## src/rtl/seq_div_unit.sv

```systemverilog
// seq_div_unit: multi-cycle signed DIV/MOD unit with a valid/ready handshake.
// Restoring division on operand magnitudes, one quotient bit per clock,
// followed by a single sign fix-up cycle. Results truncate toward zero and
// the remainder carries the dividend's sign.
//
// state   | meaning
// --------+------------------------------------------------------------
// IDLE    | ready for a request; operands and flags latched on accept
// ITERATE | one restoring-division step per clock, DataWidth steps
// FIXUP   | apply signs / divide-by-zero rules, load the result
// HOLD    | result presented until the consumer takes it
//
// OutValid is registered off HOLD, so it rises on the second HOLD edge.
// That gives a fixed DataWidth+2 edge latency from the accepting edge.
module seq_div_unit #(
  parameter int                  DataWidth = 16,
  parameter int                  OpWidth   = 4,
  parameter logic [OpWidth-1:0]  OpMod     = OpWidth'(7)
) (
  input  logic                  Clock,
  input  logic                  nReset,
  input  logic [OpWidth-1:0]    Operation,
  input  logic [DataWidth-1:0]  InDest,
  input  logic [DataWidth-1:0]  InSrc,
  input  logic                  InValid,
  output logic                  InReady,
  output logic [DataWidth-1:0]  OutDest,
  output logic                  DivZero,
  output logic                  OutValid,
  input  logic                  OutReady
);

  localparam int W1   = DataWidth + 1;
  localparam int CntW = (DataWidth > 1) ? $clog2(DataWidth) : 1;

  typedef enum logic [1:0] {
    IDLE    = 2'd0,
    ITERATE = 2'd1,
    FIXUP   = 2'd2,
    HOLD    = 2'd3
  } state_t;

  state_t                 state_q, state_d;
  logic [CntW-1:0]        cnt_q, cnt_d;
  // Holds the dividend magnitude; quotient bits shift in from the bottom
  // as dividend bits shift out of the top.
  logic [DataWidth-1:0]   quo_q, quo_d;
  logic [W1-1:0]          rem_q, rem_d;
  logic [W1-1:0]          dvs_q, dvs_d;
  logic                   is_mod_q, is_mod_d;
  logic                   neg_a_q, neg_a_d;
  logic                   neg_b_q, neg_b_d;
  logic                   dz_q, dz_d;
  logic [DataWidth-1:0]   out_dest_q, out_dest_d;
  logic                   div_zero_q, div_zero_d;
  logic                   out_valid_q, out_valid_d;

  logic [DataWidth-1:0]   dest_mag;
  logic [W1-1:0]          src_ext;
  logic [W1-1:0]          src_mag;
  logic [W1:0]            shifted;
  logic [W1:0]            diff;
  logic [DataWidth-1:0]   r_mag;
  logic [DataWidth-1:0]   q_fix;
  logic [DataWidth-1:0]   r_fix;

  // Operand magnitudes, trial subtraction and sign fix-up values
  always_comb begin
    // Unsigned DataWidth bits already hold 2^(DataWidth-1) for the dividend.
    dest_mag = InDest[DataWidth-1] ? -InDest : InDest;
    src_ext  = {InSrc[DataWidth-1], InSrc};
    src_mag  = InSrc[DataWidth-1] ? -src_ext : src_ext;
    shifted  = {rem_q, quo_q[DataWidth-1]};
    diff     = shifted - {1'b0, dvs_q};
    r_mag    = rem_q[DataWidth-1:0];
    if (dz_q) begin
      q_fix = '1;
    end else if (neg_a_q ^ neg_b_q) begin
      q_fix = -quo_q;
    end else begin
      q_fix = quo_q;
    end
    // With a zero divisor every step succeeds, so the remainder magnitude
    // equals |dividend| and this path restores the original dividend.
    r_fix = neg_a_q ? -r_mag : r_mag;
  end

  // Next-state and datapath update
  always_comb begin
    state_d     = state_q;
    cnt_d       = cnt_q;
    quo_d       = quo_q;
    rem_d       = rem_q;
    dvs_d       = dvs_q;
    is_mod_d    = is_mod_q;
    neg_a_d     = neg_a_q;
    neg_b_d     = neg_b_q;
    dz_d        = dz_q;
    out_dest_d  = out_dest_q;
    div_zero_d  = div_zero_q;
    out_valid_d = out_valid_q;
    case (state_q)
      IDLE: begin
        if (InValid) begin
          is_mod_d = (Operation == OpMod);
          neg_a_d  = InDest[DataWidth-1];
          neg_b_d  = InSrc[DataWidth-1];
          quo_d    = dest_mag;
          dvs_d    = src_mag;
          rem_d    = '0;
          dz_d     = (InSrc == '0);
          cnt_d    = CntW'(DataWidth - 1);
          state_d  = ITERATE;
        end
      end
      ITERATE: begin
        if (!diff[W1]) begin
          rem_d = diff[W1-1:0];
        end else begin
          rem_d = shifted[W1-1:0];
        end
        quo_d = {quo_q[DataWidth-2:0], ~diff[W1]};
        if (cnt_q == '0) begin
          state_d = FIXUP;
        end else begin
          cnt_d = cnt_q - CntW'(1);
        end
      end
      FIXUP: begin
        out_dest_d = is_mod_q ? r_fix : q_fix;
        div_zero_d = dz_q;
        state_d    = HOLD;
      end
      HOLD: begin
        if (out_valid_q && OutReady) begin
          out_valid_d = 1'b0;
          state_d     = IDLE;
        end else begin
          out_valid_d = 1'b1;
        end
      end
      default: state_d = IDLE;
    endcase
  end

  // State and datapath registers with synchronous active-low reset
  always_ff @(posedge Clock) begin
    if (!nReset) begin
      state_q     <= IDLE;
      cnt_q       <= '0;
      quo_q       <= '0;
      rem_q       <= '0;
      dvs_q       <= '0;
      is_mod_q    <= 1'b0;
      neg_a_q     <= 1'b0;
      neg_b_q     <= 1'b0;
      dz_q        <= 1'b0;
      out_dest_q  <= '0;
      div_zero_q  <= 1'b0;
      out_valid_q <= 1'b0;
    end else begin
      state_q     <= state_d;
      cnt_q       <= cnt_d;
      quo_q       <= quo_d;
      rem_q       <= rem_d;
      dvs_q       <= dvs_d;
      is_mod_q    <= is_mod_d;
      neg_a_q     <= neg_a_d;
      neg_b_q     <= neg_b_d;
      dz_q        <= dz_d;
      out_dest_q  <= out_dest_d;
      div_zero_q  <= div_zero_d;
      out_valid_q <= out_valid_d;
    end
  end

  assign InReady  = (state_q == IDLE);
  assign OutDest  = out_dest_q;
  assign DivZero  = div_zero_q;
  assign OutValid = out_valid_q;

endmodule
```

## config.mk

```make
export PLATFORM = asap7
export DESIGN_NAME = seq_div_unit
export DESIGN_NICKNAME = d
export VERILOG_FILES = /design/src/rtl/seq_div_unit.sv
export SDC_FILE = /design/constraint.sdc
export NUM_CORES = 1
export LEC_CHECK = 0
export BUFFER_PORTS_ARGS = -buffer_cell BUFx4_ASAP7_75t_R
export CAP_MARGIN = 20
export CORE_MARGIN = 1
export CORE_UTILIZATION = 42
export CORNER = WC
export CTS_CLUSTER_DIAMETER = 50
export CTS_CLUSTER_SIZE = 10
export DETAILED_ROUTE_END_ITERATION = 10
export MAX_ROUTING_LAYER = M5
export PLACE_DENSITY_LB_ADDON = 0.25
export SYNTH_ARGS = -nofsm -noshare
export SYNTH_HDL_FRONTEND = slang
export SYNTH_SLANG_ARGS = --single-unit
```

## constraint.sdc

```tcl
# times in ps, capacitances in fF
create_clock -name Clock -period 690 [get_ports Clock]
set_input_delay 69 -clock Clock [delete_from_list [all_inputs] [get_ports Clock]]
set_output_delay 69 -clock Clock [all_outputs]
set_load 0.5 [all_outputs]
```

==> results of run 1 <==
## final timing paths
check,to,slack (ps),start
worst max-delay path,rem_q[5],61,rem_q[13]
worst min-delay path,state_q[0],25,InValid
worst max register to register,rem_q[5],61,rem_q[13]
worst min register to register,OutDest[8],86,OutDest[8]
## cell families (layout without fill, tap and decap cells)
| kind of cell | after synthesis | count (layout) |
|---|---|---|
| fa+ha+maj | 8 | 8 |
| simple gates | 181 | 181 |
| xor+xnor | 81 | 81 |
| flops | 77 | 77 |
| compound gates | 216 | 216 |
| buf+inv | 149 | 154 |
## synth_stat cells (14+ instances only)
cell type / count
DFFHQNx1: 77
BUFx2: 75
XNOR2x2: 71
INVx1: 67
OA21x2: 50
AO21x1: 41
NAND2x1: 35
OR3x1: 35
OA211x2: 34
AND3x1: 32
AO32x1: 25
AND2x2: 24
NOR2x1: 23
OR2x2: 15
OAI21x1: 14
## final cells by class
type,count,area (sq um)
repair buffers,71,6.88
clock inverters,3,0.248
clock buffers,13,1.98
flip-flops and latches,77,22.5
well taps,106,3.09
inverters,67,2.95
multi-input cells,486,55.7
fillers,1057,112
## per-layer routing
layer	vias up	share of wire, %
M6	0	0
M7	-	0
M2	3370	42
M1	2465	-
M4	39	5.6
M5	0	2.6
M3	249	49
## sequential cells by signal, summed over array words and instances, names as in the netlist
signal    count
DivZero       1
OutDest      16
OutValid      1
cnt_q         4
dvs_q        16
dz_q          1
is_mod_q      1
neg_a_q       1
neg_b_q       1
quo_q        16
rem_q        17
state_q       2
## tightest hold or removal path, delay by kind of cell
family / cells / cell delay [ps]
AO/OA/AOI/OAI: 2 / 36
buffers and inverters: 1 / 37
## per-stage QoR
| stage | setup WS (ps) | cell area (sq um) |
|---|---|---|
| 2_1_floorplan | 83.9 | 87.2 |
| 3_3_place_gp | 66.5 | 91.0 |
| 3_5_place_dp | 61.2 | 91.0 |
| 4_1_cts | 63.0 | 93.3 |
| 5_1_grt | 43.4 | 93.3 |
| 6_report | 61.2 | 93.3 |
## where the power goes
part	leakage [nW]	internal (mW)	switching [mW]	total, mW
clock network	41.4	0.0459	0.0381	0.0840
logic	959	0.281	0.220	0.502
registers	205	0.139	0.0263	0.165
==> metrics, run 1 <==
Worst Path Arrival 719 ps; wire length on M4 98 um; Die H 16.4 um; GRT busiest layer M2; Mapped Cells 712; largest family of logic cells by synthesized area compound AO/OA/AOI/OAI gates; most common cell after layout, fill and taps aside DFFHQNx1; Worst Setup End Kind register; Setup Skew roughly 8 ps; insertion delay to the later sink of the worst-skew pair 96 ps; Ys Warns 1; IO Count 59; Final nets 753; Area growth syn-to-layout 6.90%; vias in the first global route 5766; TNS Setup 0 ps; top_reg_cell synth DFFHQNx1; worst-case clock buffer depth 2; GR Util M2 18.6%; Setup Viol. Count Final 0; WP depth 9; Async S/R FF share, synth 0%; critical path class register to register; Netlist Area Pre-Place 87.2 sq um; distinct cell type count after synthesis 37; GP Congestion 0.605; count of pins over their slew limit 0; grt M4 use 1.64%; Buf/Inv on CP 1; CTS resizes 0; layout cell share with drive strength beyond 1 44.5%; M3 wire length 864 um; max-cap violations 0; initial core utilization 42.4%; Die X around 16 um; minimum clock period 629 ps; Max stage delay on crit path 112 ps; Post-Route WL 1.75 mm; Worst Path Required 780 ps; synth top area cells DFFHQNx1, XNOR2x2, BUFx2, OA21x2, OA211x2; CP max-delay cell DFFHQNx1; Via density 7.44; Min-Delay Path Class primary input to register; # clock sinks 77; commonest non-fill, non-tap cells in the layout DFFHQNx1, XNOR2x2, BUFx4; worst-path fanout max 13; n_diodes 0; core box area slightly above 200 sq um; Site Rows 53; Pleak 1200 nW; status completed; Compound-Gate Fraction of Synth Area 28.9%; routed len/inst 2.12 um; drt first pass iters 4; Adder-Cell Fraction of Synth Area 1.29%; cts bufs inserted 9; RSZ-0062 raised after global routing false; setup bufs post-CTS 0; Hold Path Stages 3; FF+latch count, synth 77; dpl cells 807; largest net degree at the start of global routing 57; Seq/Total Area, Yosys about a quarter; Hold-fix buffers, CTS 0; Initial DRC Count 96; relative slew slack between 20% and 30%; clk root buf BUFx4; Slew @ Worst Pin 241 ps; area leader, netlist DFFHQNx1; HPWL Detailed 1.37 mm; syn_nets 753; period utilization 91.1%; post-synth top area share roughly a quarter; CP top delay family simple AND/OR/NAND/NOR gates; post-synthesis simple-gate area fraction 18.7%; final core occ 45.4%; Final Hold Viols 0; PD cells 8050 nW/um^2; Die ar. ~270 sq um; worst path cell trace INVx1 -> OA211x2 -> OR3x1 -> OAI21x1 -> AND3x1 -> AO31x2 -> NOR2x1 -> OR3x1 -> AO32x1; wl on M2 738 um; grt total ovfl 0; Startpoint Class register; Final Non-Filler Cells 823; I/O Buffers 58; CP dominant cell by count OR3x1; Power Total 751 uW; DRC 0; first-pass GRT wire length around 2.8 mm; CTS H-tree depth 3; VDD IR-drop max 0.00420 V; M3 usage 16.5%; CTS tree done; vias between 6000 and 7000; worst reg2reg path depth 9; fmax 1.59 GHz; Worst-path clk slew a little over 40 ps; Syn Area/Cell 0.123 sq um; antenna-violating nets left 0; xor/xnor share of the synthesized area 14.9%; worst hold slack 24.6 ps; gr usage total a little over a tenth
Power figures use the tool's default switching activity.
==> run 2: changes to the inputs <==
--- a/config.mk
+++ b/config.mk
@@ -7,12 +7,16 @@
 export LEC_CHECK = 0
 export BUFFER_PORTS_ARGS = -buffer_cell BUFx4_ASAP7_75t_R
 export CAP_MARGIN = 20
+export CELL_PAD_IN_SITES_DETAIL_PLACEMENT = 0
+export CELL_PAD_IN_SITES_GLOBAL_PLACEMENT = 1
 export CORE_MARGIN = 1
 export CORE_UTILIZATION = 42
 export CORNER = WC
 export CTS_CLUSTER_DIAMETER = 50
 export CTS_CLUSTER_SIZE = 10
 export DETAILED_ROUTE_END_ITERATION = 10
+export GPL_TIMING_DRIVEN = 0
+export HOLD_SLACK_MARGIN = 8.0
 export MAX_ROUTING_LAYER = M5
 export PLACE_DENSITY_LB_ADDON = 0.25
 export SYNTH_ARGS = -nofsm -noshare
==> run 2 against run 1 <==
Against the previous run: first-iteration DRC count up 110%; critical endpoint is now rem_q[10]; highest routed layer unchanged; utilization up 2.4 points; non-clock buffer count is 69 higher; via count rose by 7.7%; global-route usage is 1.5 points higher; largest power group unchanged; sequential cell count did not move.
==> metrics, run 2 (synthesis results as in run 1) <==
status completed (unchanged); CTS tree done (unchanged); layout cell share with drive strength beyond 1 49.2% (was 44.5%); hold path startpoint InValid (unchanged); Die X 16.4 um (unchanged); PD cells 7940 nW/um^2 (was 8050 nW/um^2); antenna-violating nets left 0 (unchanged); period utilization 97.3% (was 91.1%); Startpoint Class register (unchanged); Final nets 822 (was 753); minimum clock period 672 ps (was 629 ps); Via density 7.40 (was 7.44); worst-case clock buffer depth 2 (unchanged); largest reg by FF count rem_q (unchanged); Min-Delay Path Class primary input to register (unchanged); VDD IR-drop max 0.00362 V (was 0.00420 V); relative slew slack 61.4% (was 24.6%); most common cell after layout, fill and taps aside DFFHQNx1 (unchanged); fmax 1.49 GHz (was 1.59 GHz); Area growth syn-to-layout 12.5% (was 6.90%); Die ar. 269 sq um (unchanged); Worst Path Required 782 ps (was 780 ps); n_diodes 0 (unchanged); commonest non-fill, non-tap cells in the layout DFFHQNx1, BUFx2, XNOR2x2 (was DFFHQNx1, XNOR2x2, BUFx4); Worst-path clk slew 42 ps (was 41 ps); Setup Viol. Count Final 0 (unchanged); worst slack, placed 20.4 ps (was 61.2 ps); setup bufs post-CTS 0 (unchanged); Pleak 1310 nW (was 1200 nW); final core occ 47.8% (was 45.4%); max-cap violations 0 (unchanged); RSZ-0062 raised after global routing false (unchanged); CTS H-tree depth 3 (unchanged); final worst setup slack 18.4 ps (was 61.2 ps); clk root buf BUFx4 (unchanged); R2R Setup Slk 18 ps (was 61 ps); Final Hold Viols 0 (unchanged); TNS Setup 0 ps (unchanged); I/O Buffers 58 (unchanged); routed len/inst 2.25 um (was 2.12 um); IO Count 59 (unchanged); Hold Path Stages 3 (unchanged); Die H 16.4 um (unchanged); grt total ovfl 0 (unchanged); critical path class register to register (unchanged); Slew @ Worst Pin 124 ps (was 241 ps); first-pass GRT wire length 3.13 mm (was 2.79 mm); worst reg2reg path depth 11 (was 9); Hold EP state_q[0] (unchanged); Worst Setup End Kind register (unchanged); Post-Route WL 2.01 mm (was 1.75 mm); DRC 0 (unchanged); core box area 206 sq um (unchanged); cts bufs inserted 9 (unchanged); drt first pass iters 4 (unchanged); Site Rows 53 (unchanged); vias 6592 (was 6123); GP Congestion 0.631 (was 0.605); CTS resizes 0 (unchanged); Hold-fix buffers, CTS 0 (unchanged); insertion delay to the later sink of the worst-skew pair 97 ps (was 96 ps); worst-path fanout max 10 (was 13); Reg-to-Reg Start rem_q[0] (was rem_q[13]); max FFs per register 17 (unchanged); count of pins over their slew limit 0 (unchanged); # clock sinks 77 (unchanged); HPWL Detailed 1.60 mm (was 1.37 mm); initial core utilization 42.4% (unchanged); vias in the first global route 6112 (was 5766); gr usage total 12.0% (was 10.5%); Setup Skew 8.13 ps (was 7.86 ps); Initial DRC Count 199 (was 96); Crit Reg-Reg Endpoint rem_q[10] (was rem_q[5]); largest net degree at the start of global routing 13 (was 57); Worst Path Arrival 764 ps (was 719 ps)
run 2: routing by layer:
| metal | up-vias | wire length (um) | global-route usage, % |
|---|---|---|---|
| M7 | - | 0 | - |
| M6 | 0 | 0 | - |
| M5 | 0 | 59 | 2.90 |
| M4 | 54 | 119 | 1.34 |
| M3 | 288 | 961 | 18.2 |
| M2 | 3648 | 868 | 22.6 |
| M1 | 2602 | - | - |
run 2: through the flow:
step                      hold slack (ps)  instances  total power, mW  cell area [sq um]
final                                22.9        891            0.780               98.2
after global routing                 17.3        891            0.808               98.2
after CTS                            19.4        891            0.778               98.2
after detailed placement             85.8        876            0.704               96.3
after global placement               86.8        876            0.698               96.3
after floorplan                      82.5        712            0.637               87.2
run 2: worst max path at each step:
| stage | start | depth (start not counted) | end |
|---|---|---|---|
| floorplan | quo_q[0] | 10 | OutDest[15] |
| global placement | InSrc[3] | 11 | dvs_q[14] |
| detailed placement | InSrc[3] | 11 | dvs_q[14] |
| CTS | rem_q[0] | 11 | rem_q[2] |
| global route | rem_q[0] | 11 | rem_q[3] |
| finish | rem_q[0] | 11 | rem_q[10] |
run 2: cell type report:
cell class	instances	area (sq um)
Clock inverter	2	0.146
Sequential cell	77	22.5
Inverter	67	2.93
Multi-Input combinational cell	486	55.7
Buffer	82	6.20
Fill cell	1095	107
Timing Repair Buffer	58	5.92
Tap cell	106	3.09
Clock buffer	13	1.75
run 2: critical path, cell delays in order (launching register included):
cell      delay, ps
DFFHQNx1        117
INVx1            61
OA222x2          68
OA31x2           46
OA21x2           47
AND3x1           58
OA21x2           53
BUFx3            47
OA21x2           40
XNOR2x2          51
AO32x1           46
BUFx2            29
run 2: where the power goes:
group / switching, mW / internal [mW] / total [mW]
clock: 0.0379 / 0.0385 / 0.0764
combinational: 0.242 / 0.301 / 0.544
sequential: 0.0199 / 0.139 / 0.159
==> run 3: changes to the inputs <==
--- a/config.mk
+++ b/config.mk
@@ -7,8 +7,6 @@
 export LEC_CHECK = 0
 export BUFFER_PORTS_ARGS = -buffer_cell BUFx4_ASAP7_75t_R
 export CAP_MARGIN = 20
-export CELL_PAD_IN_SITES_DETAIL_PLACEMENT = 0
-export CELL_PAD_IN_SITES_GLOBAL_PLACEMENT = 1
 export CORE_MARGIN = 1
 export CORE_UTILIZATION = 42
 export CORNER = WC
==> run 3 against run 2 <==
Against the previous run: cell count did not move; utilization stayed put; critical path depth unchanged; clock power fell by 0.7%; largest power group unchanged; highest routed layer unchanged.
==> metrics, run 3 (synthesis results as in run 1) <==
drt first pass iters 4 (unchanged); max-cap violations 0 (unchanged); routed len/inst 2.19 um (was 2.25 um); core box area 206 sq um (unchanged); largest reg by FF count rem_q (unchanged); clk root buf BUFx4 (unchanged); insertion delay to the later sink of the worst-skew pair 97 ps (about the same); layout cell share with drive strength beyond 1 49.2% (unchanged); CTS resizes 0 (unchanged); count of pins over their slew limit 0 (unchanged); Min-Delay Path Class primary input to register (unchanged); Worst Setup End Kind register (unchanged); Final nets 822 (unchanged); fmax 1.49 GHz (about the same); Hold EP state_q[0] (unchanged); IO Count 59 (unchanged); GP Congestion 0.618 (was 0.631); Die X 16.4 um (unchanged); grt total ovfl 0 (unchanged); antenna-violating nets left 0 (unchanged); CP dominant cell by count OA21x2 (unchanged); Slew @ Worst Pin 124 ps (about the same); Setup Viol. Count Final 0 (unchanged); Site Rows 53 (unchanged); vias 6571 (was 6592); Initial DRC Count 192 (was 199); final core occ 47.8% (unchanged); initial core utilization 42.4% (unchanged); Setup Skew 9.07 ps (was 8.13 ps); n_diodes 0 (unchanged); relative slew slack 61.2% (was 61.4%); Die ar. 269 sq um (unchanged); Worst Path Arrival 765 ps (was 764 ps); largest net degree at the start of global routing 13 (unchanged); Startpoint Class register (unchanged); first-pass GRT wire length 3.07 mm (was 3.13 mm); Pleak 1310 nW (unchanged); Worst Path Required 786 ps (was 782 ps); hold path startpoint InValid (unchanged); minimum clock period 669 ps (was 672 ps); Hold Path Stages 3 (unchanged); RSZ-0062 raised after global routing false (unchanged); status completed (unchanged); Max stage delay on crit path 116 ps (was 117 ps); setup bufs post-CTS 0 (unchanged); critical path class register to register (unchanged); R2R Setup Slk 21 ps (was 18 ps); worst slack, placed 18.8 ps (was 20.4 ps); worst reg2reg path depth 11 (unchanged); gr usage total 11.7% (was 12.0%); most common cell after layout, fill and taps aside DFFHQNx1 (unchanged); PD cells 7920 nW/um^2 (was 7940 nW/um^2); I/O Buffers 58 (unchanged); CTS H-tree depth 3 (unchanged); Hold-fix buffers, CTS 0 (unchanged); Post-Route WL 1.96 mm (was 2.01 mm); TNS Setup 0 ps (unchanged); VDD IR-drop max 0.00299 V (was 0.00362 V); period utilization 96.9% (was 97.3%); commonest non-fill, non-tap cells in the layout DFFHQNx1, BUFx2, XNOR2x2 (unchanged); final worst setup slack 21.1 ps (was 18.4 ps); CTS tree done (unchanged); CP max-delay cell DFFHQNx1 (unchanged); Final Hold Viols 0 (unchanged); vias in the first global route 6096 (was 6112); Worst-path clk slew 37 ps (was 42 ps); cts bufs inserted 9 (unchanged); worst path cell trace INVx1 -> OA222x2 -> OA31x2 -> OA21x2 -> AND3x1 -> OA21x2 -> BUFx3 -> OA21x2 -> XNOR2x2 -> AO32x1 -> BUFx2 (unchanged); HPWL Detailed 1.57 mm (was 1.60 mm); Area growth syn-to-layout 12.5% (unchanged); worst-case clock buffer depth 2 (unchanged); max FFs per register 17 (unchanged); # clock sinks 77 (unchanged); Crit Reg-Reg Endpoint rem_q[10] (unchanged); worst-path fanout max 10 (unchanged); Via density 7.37 (was 7.40); Die H 16.4 um (unchanged); DRC 0 (unchanged); Reg-to-Reg Start rem_q[0] (unchanged)
-- run 3: cell counts in the layout (fill, tap and decap cells not counted) --
No cell type changed its count.
-- run 3: per-layer routing --
metal / part of all wire (%) / vias to the layer above / routed length (um) / track usage, %
M2: 42 / 3589 / 818 / 21.4
M7: 0 / - / 0 / -
M3: 48 / 332 / 947 / 18.2
M5: 2.7 / 0 / 52 / 2.25
M4: 7.0 / 48 / 137 / 1.89
M1: - / 2602 / - / -
M6: 0 / 0 / 0 / -
-- run 3: worst max-delay path: cells and delay by family, from the launching register on --
kind | cells | cell delay, ps
AOI/OAI and AO/OA | 6 | 301
xor gates and xnor gates | 1 | 52
buffers and inverters | 3 | 138
DFF | 1 | 116
and+or+nand+nor | 1 | 59
-- run 3: through the flow --
step                power [mW]  cells  cell area (sq um)  hold slack [ps]
global route             0.805    891               98.2             15.7
finish                   0.777    891               98.2             22.4
detailed placement       0.703    876               96.3             85.9
global placement         0.696    876               96.3             86.7
CTS                      0.776    891               98.2             18.9
floorplan                0.637    712               87.2             82.5
-- run 3: power by group --
part | switching [mW] | total, mW | internal (mW)
clock | 0.0373 | 0.0759 | 0.0385
combinational | 0.240 | 0.542 | 0.301
sequential | 0.0198 | 0.159 | 0.139
-- run 3: worst max-delay path by stage --
stage | end | slack, ps | from | cells after the start
2_1_floorplan | OutDest[15] | 84 | quo_q[0] | 10
3_3_place_gp | dvs_q[14] | 22 | InSrc[3] | 11
3_5_place_dp | dvs_q[14] | 19 | InSrc[3] | 11
4_1_cts | rem_q[3] | 31 | rem_q[0] | 11
5_1_grt | rem_q[10] | 12 | rem_q[0] | 11
6_report | rem_q[10] | 21 | rem_q[0] | 11
-- run 3: area by class of cell --
cell class	instances	area, sq um
fillers	1079	107
multi-input cells	486	55.7
flip-flops and latches	77	22.5
plain buffers	82	6.20
repair buffers	58	5.92
well taps	106	3.09
inverters	67	2.93
clock buffers	13	1.75
clock inverters	2	0.146
